<file path="src/rtl/uart_reg_master.sv">
// rtl/uart_reg_master.sv - register-port initiator bridging TX/RX byte streams to the UART peripheral
// Optional: define UART_REG_MASTER_STATS_EN to add the tx_count/rx_count outputs.
module uart_reg_master #(
    parameter int         FIFO_DEPTH = 4,
    parameter int         TIMEOUT    = 65535,
    parameter logic [7:0] CTRL_INIT  = 8'h11
) (
    input  logic        clock,
    input  logic        reset,
    input  logic [7:0]  s_tx_data,
    input  logic        s_tx_valid,
    output logic        s_tx_ready,
    output logic [7:0]  m_rx_data,
    output logic        m_rx_valid,
    input  logic        m_rx_ready,
    output logic        uart_wren,
    output logic [2:0]  uart_addr,
    output logic [7:0]  uart_wdata,
    input  logic [7:0]  uart_rdata,
    output logic        rx_overflow,
    output logic        tx_timeout
`ifdef UART_REG_MASTER_STATS_EN
    ,
    output logic [15:0] tx_count,
    output logic [15:0] rx_count
`endif
);
    localparam int AW = $clog2(FIFO_DEPTH);
    localparam int PW = AW + 1;
    localparam int CW = $clog2(TIMEOUT + 1);
    localparam logic [CW-1:0] TIMEOUT_LAST = CW'(TIMEOUT - 1);
    localparam logic [2:0] ADDR_CTRL = 3'd0;
    localparam logic [2:0] ADDR_TXD  = 3'd1;
    localparam logic [2:0] ADDR_RXD  = 3'd2;
    localparam logic [7:0] CTRL_GO   = CTRL_INIT | 8'h04;

    typedef enum logic [3:0] {
        ST_INIT, ST_POLL, ST_EVAL, ST_RX_READ, ST_RX_CAP,
        ST_TX_DATA, ST_TX_GO, ST_TX_WAIT, ST_TX_DROP
    } state_t;

    state_t        state_q;
    logic          uart_wren_q;
    logic [2:0]    uart_addr_q;
    logic [7:0]    uart_wdata_q;
    logic          s_tx_ready_q;
    logic          rx_valid_q;
    logic          rx_overflow_q;
    logic          tx_timeout_q;
    logic [CW-1:0] cnt_q;

    logic [7:0]    fifo_mem [FIFO_DEPTH];
    logic [PW-1:0] wr_ptr_q, rd_ptr_q, wr_ptr_d, rd_ptr_d;
    logic          fifo_full, fifo_empty, fifo_push, fifo_pop;

    assign fifo_empty = (wr_ptr_q == rd_ptr_q);
    assign fifo_full  = (wr_ptr_q[AW] != rd_ptr_q[AW]) &&
                        (wr_ptr_q[AW-1:0] == rd_ptr_q[AW-1:0]);
    assign fifo_push  = (state_q == ST_RX_CAP) && !fifo_full;
    assign fifo_pop   = !fifo_empty && m_rx_ready;
    assign wr_ptr_d   = wr_ptr_q + PW'(fifo_push);
    assign rd_ptr_d   = rd_ptr_q + PW'(fifo_pop);

    always_ff @(posedge clock) begin
        if (fifo_push) fifo_mem[wr_ptr_q[AW-1:0]] <= uart_rdata;
    end

    // Every state's bus action is registered here, so it appears on the port in the following cycle;
    // uart_rdata is therefore valid at the edge after a read has been presented.
    always_ff @(posedge clock or negedge reset) begin
        if (!reset) begin
            state_q       <= ST_INIT;
            uart_wren_q   <= 1'b0;
            uart_addr_q   <= ADDR_CTRL;
            uart_wdata_q  <= 8'h00;
            s_tx_ready_q  <= 1'b0;
            rx_valid_q    <= 1'b0;
            rx_overflow_q <= 1'b0;
            tx_timeout_q  <= 1'b0;
            cnt_q         <= '0;
            wr_ptr_q      <= '0;
            rd_ptr_q      <= '0;
        end else begin
            uart_wren_q  <= 1'b0;
            uart_addr_q  <= ADDR_CTRL;
            s_tx_ready_q <= 1'b0;
            wr_ptr_q     <= wr_ptr_d;
            rd_ptr_q     <= rd_ptr_d;
            case (state_q)
                ST_INIT: begin
                    uart_wren_q  <= 1'b1;
                    uart_wdata_q <= CTRL_INIT;
                    state_q      <= ST_POLL;
                end
                ST_POLL: state_q <= ST_EVAL;
                ST_EVAL: begin
                    rx_valid_q <= uart_rdata[6];
                    if (uart_rdata[6] && !rx_valid_q) begin
                        state_q <= ST_RX_READ;
                    end else if (s_tx_valid && uart_rdata[1]) begin
                        s_tx_ready_q <= 1'b1;
                        state_q      <= ST_TX_DATA;
                    end else begin
                        state_q <= ST_POLL;
                    end
                end
                ST_RX_READ: begin
                    uart_addr_q <= ADDR_RXD;
                    state_q     <= ST_RX_CAP;
                end
                ST_RX_CAP: begin
                    if (fifo_full) rx_overflow_q <= 1'b1;
                    state_q <= ST_POLL;
                end
                ST_TX_DATA: begin
                    uart_wren_q  <= 1'b1;
                    uart_addr_q  <= ADDR_TXD;
                    uart_wdata_q <= s_tx_data;
                    state_q      <= ST_TX_GO;
                end
                ST_TX_GO: begin
                    uart_wren_q  <= 1'b1;
                    uart_wdata_q <= CTRL_GO;
                    cnt_q        <= '0;
                    state_q      <= ST_TX_WAIT;
                end
                ST_TX_WAIT: begin
                    // The first cycle here still shows the TX_VALID write, so only sample on read cycles.
                    if (!uart_wren_q) rx_valid_q <= uart_rdata[6];
                    if (!uart_wren_q && !uart_rdata[1]) begin
                        state_q <= ST_TX_DROP;
                    end else if (cnt_q == TIMEOUT_LAST) begin
                        tx_timeout_q <= 1'b1;
                        state_q      <= ST_TX_DROP;
                    end else begin
                        cnt_q <= cnt_q + CW'(1);
                    end
                end
                ST_TX_DROP: begin
                    uart_wren_q  <= 1'b1;
                    uart_wdata_q <= CTRL_INIT;
                    state_q      <= ST_POLL;
                end
                default: state_q <= ST_INIT;
            endcase
        end
    end

`ifdef UART_REG_MASTER_STATS_EN
    logic [15:0] tx_count_q, rx_count_q;

    always_ff @(posedge clock or negedge reset) begin
        if (!reset) begin
            tx_count_q <= 16'h0000;
            rx_count_q <= 16'h0000;
        end else begin
            if (state_q == ST_TX_DATA) tx_count_q <= tx_count_q + 16'd1;
            if (fifo_push)             rx_count_q <= rx_count_q + 16'd1;
        end
    end

    assign tx_count = tx_count_q;
    assign rx_count = rx_count_q;
`endif

    assign s_tx_ready  = s_tx_ready_q;
    assign m_rx_data   = fifo_mem[rd_ptr_q[AW-1:0]];
    assign m_rx_valid  = !fifo_empty;
    assign uart_wren   = uart_wren_q;
    assign uart_addr   = uart_addr_q;
    assign uart_wdata  = uart_wdata_q;
    assign rx_overflow = rx_overflow_q;
    assign tx_timeout  = tx_timeout_q;

endmodule

</file>
<file path="config.mk">
export PLATFORM = ihp-sg13g2
export DESIGN_NAME = uart_reg_master
export DESIGN_NICKNAME = d
export VERILOG_FILES = /design/src/rtl/uart_reg_master.sv
export SDC_FILE = /design/constraint.sdc
export NUM_CORES = 1
export LEC_CHECK = 0
export BUFFER_PORTS_ARGS = -buffer_cell sg13g2_buf_2
export CELL_PAD_IN_SITES_DETAIL_PLACEMENT = 0
export CELL_PAD_IN_SITES_GLOBAL_PLACEMENT = 1
export CORE_ASPECT_RATIO = 0.9
export CORE_MARGIN = 18
export CORE_UTILIZATION = 43
export DETAILED_ROUTE_END_ITERATION = 8
export GPL_TIMING_DRIVEN = 1
export PLACE_DENSITY_LB_ADDON = 0.1
export SYNTH_ARGS = -nofsm -noshare
export SYNTH_HDL_FRONTEND = slang
export SYNTH_SLANG_ARGS = --single-unit
</file>
<file path="constraint.sdc">
create_clock -name clock -period 1.2 [get_ports clock]
set_input_delay 0.24 -clock clock [delete_from_list [all_inputs] [get_ports clock]]
set_output_delay 0.24 -clock clock [all_outputs]
set_load 0.01 [all_outputs]
</file>
---- Yosys cells after proc, flatten, opt, wreduce, memory -nomap -nowiden ----
Memory sizes are Yosys's and may differ from the RTL's.
Index checks and enable logic that the tools add are counted.
operators by class
  add/subtract/negate cells ............... 3
  multipliers ............................. 0
  div/mod/pow operators ................... 0
  magnitude comparators ................... 0
  equality and inequality tests ........... 16
  shifts and indexed selects .............. 0
  multiplexer cells ....................... 18
  bitwise operators ....................... 1
  reductions and logical operators ........ 22
operator list
  kind                                                             count
  16-bit 2-to-1 mux                                                2
  16-bit one-hot mux with 2 select lines                           1
  4-bit one-hot mux with 7 select lines                            1
  8-bit one-hot mux with 3 select lines                            1
  16-bit by 1-bit adder with 16-bit output, second input constant  1
  16-bit == test, second input constant                            1
  4-bit by 3-bit == test with 1-bit output, second input constant  4
  4-bit by 2-bit == test with 1-bit output, second input constant  2
  4-bit 2-to-1 mux                                                 2
  1-bit 2-to-1 mux                                                 7
  3-bit by 1-bit adder with 3-bit output                           2
  1-bit logical AND                                                6
  3-bit 2-to-1 mux                                                 2
  2-bit inequality test, second input constant                     3
  3-bit AND reduction                                              2
  1-bit logical NOT                                                5
  4-bit by 1-bit == test with 1-bit output, second input constant  1
  4-bit == test, second input constant                             1
  4-bit logical NOT                                                1
  2-bit one-hot mux with 2 select lines                            1
  2-bit AND reduction                                              2
  2-bit nonzero test                                               2
  4-bit OR reduction                                               1
  3-bit == test                                                    1
  other kinds (8)                                                  8
word-level totals
  flip-flop bits (word level) ............. 42
  bits in latches ......................... 0
  memory bits (writable) .................. 32
  ROM bits ................................ 0
  input port bits ......................... 20
  output and inout bits ................... 24
  word-level logic and storage cells ...... 72
  memories ................................ 1
memory list
  name      depth  bits a word  read ports  clocked after memory_dff  write ports  RTL line  source
  fifo_mem  4      8            1           0                         1            52        logic [7:0] fifo_mem [FIFO_DEPTH];

---- Longest topological paths before layout ----
Gate-level depths: netlist (run 1).
  word-level depth ........................ 6
  mapped depth ............................ 7
  mapped depth without buffers ............ 5

---- Worst setup path after synthesis (run 1) ----
OpenSTA, ideal clock, no wires.
  path type ............................... reg2reg
  start point ............................. register state_q[3]
  end point ............................... memory fifo_mem[1][0]
  setup time .............................. 122 ps
  arrival time ............................ 1009 ps
  required time ........................... 1078 ps
  slack ................................... 69 ps
  cell stages (with the launch flop) ...... 6
  buffers on the path ..................... 0
  period minus slack after synthesis ...... 1131 ps
  cells stage by stage .................... dfrbpq_1 -> nand2b_2 -> nor3_2 -> nand2b_2 -> nor3_2 -> mux2_1
between the ends
  word-level cells in the longest chain between the ends .. 4
RTL lines
  item                                      RTL line  source
  from (decl)                               42        state_t state_q;
  from (signal assigned)                    72        state_q <= ST_INIT;
  from (signal assigned)                    93        state_q <= ST_POLL;
  from (signal assigned)                    95        ST_POLL: state_q <= ST_EVAL;
  4-bit by 3-bit == test with 1-bit output  59        assign fifo_push = (state_q == ST_RX_CAP) && !fifo_full;
  1-bit logical AND                         59
  1-bit 2-to-1 mux                          65        if (fifo_push) fifo_mem[wr_ptr_q[AW-1:0]] <= uart_rdata;
  1-bit 2-to-1 mux (implied by the code)    65
  to (decl)                                 52
No other way between the ends.

---- Worst setup path after layout (run 1) ----
  start point ............................. register rd_ptr_q[0]
  end point ............................... output port m_rx_data[2]
between the ends
  word-level cells in the longest chain between the ends .. 1
RTL lines
  item                    RTL line  source
  from (decl)             53        logic [PW-1:0] wr_ptr_q, rd_ptr_q, wr_ptr_d, rd_ptr_d;
  from (signal assigned)  88        rd_ptr_q <= rd_ptr_d;
  memory read 4 x 8 bit   -
  to (decl)               13        output logic [7:0] m_rx_data,
No other way between the ends.

==> results of run 1 <==
==> Yosys cell counts, drive strengths merged <==
cell	number	area, µm²
nand4	8	87.09
tielo	1	7.258
inv	16	87.09
nand2	7	50.80
and3	3	38.10
xor2	16	232.2
nor2	18	130.6
dfrbpq	73	3576
nor2b	6	54.43
nand2b	6	65.32
nand3	6	54.43
a22oi	7	75.94
xnor2	6	87.09
and4	4	58.06
tiehi	1	7.258
o21ai	8	72.58
a221oi	1	14.52
nor3	7	92.53
a21o	2	25.40
a21oi	4	41.73
mux4	8	304.8
mux2	34	616.9
nand3b	5	63.50
or3	2	25.40
and2	6	54.43
buf	11	105.2
==> per-layer routing <==
metal | vias to the layer above | global-route usage (%) | wire length [µm]
Metal5 | - | 0 | 0
Metal4 | 0 | 0 | 28
Metal3 | 8 | 10.70 | 4735
Metal2 | 954 | 12.88 | 4908
Metal1 | 1219 | - | -
==> flip-flops by register name, summed over array words and instances, names as in the netlist <==
register	cells
tx_timeout	1
fifo_mem	32
uart_addr	2
state_q	4
rd_ptr_q	3
uart_wren	1
rx_overflow	1
cnt_q	16
s_tx_ready	1
wr_ptr_q	3
uart_wdata	8
rx_valid_q	1
==> per-stage QoR <==
stage	total power (W)	std cells	hold WS (ps)	area, µm²	utilization, %
2_1_floorplan	0.006378	297	263.7	6254	-
3_3_place_gp	0.007195	367	272.7	6884	50.51
3_5_place_dp	0.007220	367	276.4	6884	50.51
4_1_cts	0.009114	393	68.59	7444	54.63
5_1_grt	0.009523	397	43.88	7512	55.12
6_report	0.009060	397	82.63	7512	55.12
==> worst min-delay path, stage by stage <==
cell and delay, ps:
buf_2 60, inv_1 30, a22oi_1 50
==> path summary, 6_finish.rpt <==
kind,from,to,cells after the start
worst min-delay path,s_tx_data[0],uart_wdata[0],3
worst min register to register,tx_timeout,tx_timeout,1
max in group asynchronous,reset,wr_ptr_q[2],3
min in group asynchronous,reset,uart_wdata[6],1
worst max register to register,rd_ptr_q[0],fifo_mem[3][0],6
worst max-delay path,rd_ptr_q[0],m_rx_data[2],4
==> cell type report <==
cell class | instances | area [µm²]
multi-input combinational | 164 | 2266
inverter | 16 | 87.09
fill | 730 | 6116
sequential | 73 | 3580
tie | 33 | 239.5
clock buffer | 17 | 391.9
clock inverter | 7 | 38.10
timing repair buffer | 87 | 909.0
==> kinds of logic after synthesis <==
logic type                share of synthesized area (%)
and+or+nand+nor                                   12.85
muxes                                             15.29
other                                            0.2408
xor gates and xnor gates                          5.297
buffers and inverters                             3.190
AOI/OAI and AO/OA                                 3.818
DFF                                               59.32
==> timing repair <==
item | CTS | global route
setup buffers | 2 | 4
setup endpoints to repair | 15 | 41
cloned | 0 | 0
gates resized for setup | 15 | 9
endpoints found under the hold margin | 0 | 0
pin swaps | 0 | 2
==> report_power, final <==
| part | internal, W | total, W | switching (W) |
|---|---|---|---|
| Sequential | 0.00457 | 0.00494 | 0.000362 |
| Combinational | 0.00147 | 0.00246 | 0.000992 |
| Clock | 0.00102 | 0.00167 | 0.000645 |
| Total | 0.00706 | 0.00906 | 0.00200 |
==> results.sh, run 1 <==
export IMPL_crit_path_end_kind="primary output"
export IMPL_rsz0062_at_grt="yes"
export IMPL_syn_area_per_cell_um2=22.67
export IMPL_postRouteAntennaNets=0
export IMPL_drv_slew=0
export IMPL_portBuffers=42
export IMPL_cap_viol_max_count=0
export IMPL_drc_errors=0
export IMPL_dr_pass1_iters=4
export IMPL_vias=2181
export IMPL_drive_gt1_share_pct=22.42
export IMPL_final_setup_skew_ps=5.079
export IMPL_die_area_um2=23850
export IMPL_fmax_mhz=800.7
export IMPL_tritoncts="done"
export IMPL_setup_worst_path_class="register to primary output"
export IMPL_cp_data_arrival_time_ps=1010
export IMPL_tightest_slew_ps=203.5
export IMPL_num_rows=29
export IMPL_outcome="complete, but fails checks"
export IMPL_cp_buffers_inverters=3
export IMPL_synthesis_area_um2=6029
export IMPL_powerDensity_nw_per_um2=1206
export IMPL_drv_fanout=1
export IMPL_finish_net_count=412
export IMPL_finalSetupTns_ps=-181.7
export IMPL_numClockSinks=73
export IMPL_slowest_stage="dfrbpq_2"
export IMPL_gp_congestion=0.4909
export IMPL_worst_setup_path_start_kind="register"
export IMPL_first_global_vias=2436
export IMPL_violations="max-fanout violations, negative setup slack"
export IMPL_grt_first_pass_wirelength_um=15360
export IMPL_cts_hold_fix_buffers=0
export IMPL_ys_types=31
export IMPL_hp_class="input port to register"
export IMPL_dieWidth_um=160.8
export IMPL_antenna_found_initial=0
export IMPL_ios=44
export IMPL_ys_ff_latch=73
export IMPL_grt_ovfl_total=0
export IMPL_power_leakage_nw=429.6
export IMPL_viasPerCell=5.494
export IMPL_worst_path_max_fanout=8
export IMPL_crit_top_cell="buf_16"
export IMPL_layout_commonest_cell="dfrbpq_1"
export IMPL_syn_inst=266
export IMPL_cts_buffer_depth=2
export IMPL_die_h_um=148.3
export IMPL_ir_worst_vdd_v=0.01851
export IMPL_n_antenna_cell=0
export IMPL_grt_usage_pct=5.838
export IMPL_final_hold_viol_count=0
export IMPL_synth_warnings=1
export IMPL_fin_crit_ps=1249
export IMPL_numCtsBuffers=17
export IMPL_crit_path_cell_trace="buf_16 -> buf_16 -> mux4_1 -> buf_2"
export IMPL_path_clk_slew_ps=30
export IMPL_maxSlewHeadroom_pct=91.88
export IMPL_setup_viol=4
export IMPL_clockRootBuffer="buf_4"
export IMPL_grt_max_degree=17
export IMPL_taps=0
export IMPL_area_growth_pct=24.59
export IMPL_ff2ff_setup_slack_ps=30
export IMPL_drtIter0Drc=113
export IMPL_pre_cts_ws_ps=4.861
export IMPL_ys_seq_area_share_pct=59.32
export IMPL_htreeDepth=4
export IMPL_initial_utilization_pct=44.24
export IMPL_period_share_pct=104.1
export IMPL_required_ps=960
export IMPL_crit_path_max_incr_delay_ps=210
export IMPL_mostFrequentLayoutCells="71 x dfrbpq_1, 49 x buf_2, 34 x mux2_1"
export IMPL_clock_latency_ps=330
export IMPL_worst_slack_ps=-48.94
export IMPL_wl_per_cell_um=24.37
export IMPL_fp_coreArea_um2=13630
export IMPL_dp_hpwl_um=7058
export IMPL_crit_family="buffers and inverters"
export IMPL_drt_total_wl_um=9673
(Power assumes the default switching activity.)
==> inputs of run 2 (changes only) <==
- CORE_UTILIZATION: 43 -> 48
- clock period: 1.2 -> 1.23 ns (I/O delays scaled with it)
==> run 2 against run 1 <==
Effect of this change: the flow still finishes with violations (max-fanout violations, negative setup slack); core utilization is 6.9 points higher; clock power decreased by 4%; sequential share of layout area grew 0.45 points; clock skew shrank 2.8 ps; combinational power down 6%; wire length fell by 5.7%; flip-flop and latch count unchanged; setup slack gained 43 ps; final cell count decreased by 1.5%; global-route usage is 0.32 points higher; critical path type unchanged.
==> results.sh, run 2 (synthesis gave the netlist of run 1 again) <==
export IMPL_slowest_stage="mux4_1"
export IMPL_drive_gt1_share_pct=22.25
export IMPL_crit_path_end_kind="primary output"
export IMPL_rsz0062_at_grt="yes"
export IMPL_drv_slew=0
export IMPL_cap_viol_max_count=0
export IMPL_cts_hold_fix_buffers=0
export IMPL_fin_crit_ps=1236
export IMPL_taps=0
export IMPL_grt_first_pass_wirelength_um=14910
export IMPL_worst_path_max_fanout=8
export IMPL_setup_viol=1
export IMPL_crit_path_cell_trace="buf_8 -> buf_16 -> mux4_1 -> buf_2"
export IMPL_drt_metal2_wl_um=4648
export IMPL_dr_pass1_iters=4
export IMPL_clockRootBuffer="buf_4"
export IMPL_power_leakage_nw=330.9
export IMPL_worstRegToRegCells=7
export IMPL_num_rows=27
export IMPL_initial_utilization_pct=50.23
export IMPL_area_growth_pct=23.41
export IMPL_p_seq_share_pct=54.9
export IMPL_outcome="complete, but fails checks"
export IMPL_numClockSinks=73
export IMPL_grt_usage_pct=6.156
export IMPL_postLayoutCoreUtil_pct=62.00
export IMPL_fp_coreArea_um2=12000
export IMPL_largest_register_ffs=32
export IMPL_wl_per_cell_um=23.32
export IMPL_wl_metal3_um=4435
export IMPL_grt_max_degree=17
export IMPL_required_ps=980
export IMPL_first_global_vias=2406
export IMPL_portBuffers=42
export IMPL_worst_setup_path_start_kind="register"
export IMPL_finalPower_w=0.008711
export IMPL_drtIter0Drc=79
export IMPL_maxSlewHeadroom_pct=90.26
export IMPL_cp_data_arrival_time_ps=990
export IMPL_grt_ovfl_total=0
export IMPL_dp_hpwl_um=6836
export IMPL_powerDensity_nw_per_um2=1171
export IMPL_drt_total_wl_um=9118
export IMPL_drc_errors=0
export IMPL_n_antenna_cell=0
export IMPL_tritoncts="done"
export IMPL_setup_worst_path_class="register to primary output"
export IMPL_dieWidth_um=154.1
export IMPL_hp_class="input port to register"
export IMPL_p_comb_share_pct=26.6
export IMPL_cts_buffer_depth=2
export IMPL_holdPathStages=3
export IMPL_antenna_found_initial=0
export IMPL_viasPerCell=5.468
export IMPL_numCtsBuffers=17
export IMPL_fmax_mhz=808.9
export IMPL_drv_fanout=1
export IMPL_clkPwrFrac_pct=18.5
export IMPL_cp_num_cells=4
export IMPL_whs_ps=87.63
export IMPL_swShare_pct=21.71
export IMPL_worst_slack_ps=-6.305
export IMPL_crit_family="buffers and inverters"
export IMPL_period_share_pct=100.5
export IMPL_pre_cts_ws_ps=63.21
export IMPL_postRouteAntennaNets=0
export IMPL_route_metal4_wl_um=34
export IMPL_final_hold_viol_count=0
export IMPL_clock_latency_ps=330
export IMPL_finish_net_count=406
export IMPL_finalSetupTns_ps=-6.305
export IMPL_path_clk_slew_ps=30
export IMPL_mostFrequentLayoutCells="71 x dfrbpq_1, 48 x buf_2, 34 x mux2_1"
export IMPL_cp_buffers_inverters=3
export IMPL_layout_commonest_cell="dfrbpq_1"
export IMPL_ir_worst_vdd_v=0.007993
export IMPL_p_int_w=0.006819
export IMPL_die_area_um2=21940
export IMPL_tightest_slew_ps=244.3
export IMPL_final_setup_skew_ps=2.241
export IMPL_p_sw_w=0.001892
export IMPL_htreeDepth=4
export IMPL_violations="max-fanout violations, negative setup slack"
export IMPL_vias=2138
export IMPL_die_h_um=142.3
export IMPL_gp_congestion=0.4762
export IMPL_crit_path_max_incr_delay_ps=220
export IMPL_ios=44
## run 2: changes by cell type in the layout (fill, tap and decap cells not counted)
cell / previous run / this run
buf_2: 49 / 48
buf_1: 28 / 23
buf_8: 22 / 23
buf_16: 2 / 1
nor2b_2: 1 / 0
nor2b_1: 5 / 6
## run 2: worst paths after layout
path / slack [ps] / end / from
worst max-delay path: -6 / m_rx_data[1] / rd_ptr_q[0]
worst min-delay path: 90 / uart_wdata[4] / s_tx_data[4]
worst max register to register: 10 / fifo_mem[1][2] / rd_ptr_q[0]
worst min register to register: 280 / uart_wdata[4] / uart_wdata[4]
max in group asynchronous: 760 / rd_ptr_q[0] / reset
min in group asynchronous: 150 / uart_wdata[5] / reset
## run 2: repair_timing
action / 4_1_cts / 5_1_grt
pin swaps: 0 / 2
setup endpoints to repair: 8 / 49
setup buffers: 2 / 1
resized for setup: 13 / 11
## run 2: per-stage QoR
| step | cell area [µm²] | cells |
|---|---|---|
| finish | 7441 | 391 |
| global route | 7441 | 391 |
| CTS | 7376 | 390 |
| detailed placement | 6849 | 364 |
| global placement | 6849 | 364 |
| floorplan | 6254 | 297 |
## run 2: power groups by stage
stage                     Clock (W)  Sequential (W)  Combinational [W]
after floorplan                   0         0.00475            0.00147
after global placement            0         0.00480            0.00215
after detailed placement          0         0.00482            0.00216
after CTS                   0.00165         0.00479            0.00230
after global routing        0.00177         0.00486            0.00256
final                       0.00161         0.00478            0.00232
## run 2: layout make-up
cell class | instances | area (µm²)
clock buffers | 17 | 391.9
clock inverters | 7 | 38.10
fillers | 611 | 4561
inverters | 16 | 87.09
multi-input cells | 164 | 2263
flip-flops and latches | 73 | 3580
tie cells | 33 | 239.5
repair buffers | 81 | 841.9
## run 2: metal layers
metal | GRT usage, % | share of wire, % | vias up
Metal5 | 0 | 0 | -
Metal4 | 0 | 0.37 | 0
Metal3 | 10.99 | 49 | 8
Metal2 | 13.98 | 51 | 920
Metal1 | - | - | 1210
## run 2: tightest hold or removal path, stage by stage
cell     delay (ps)
buf_2            60
inv_1            30
a22oi_1          50
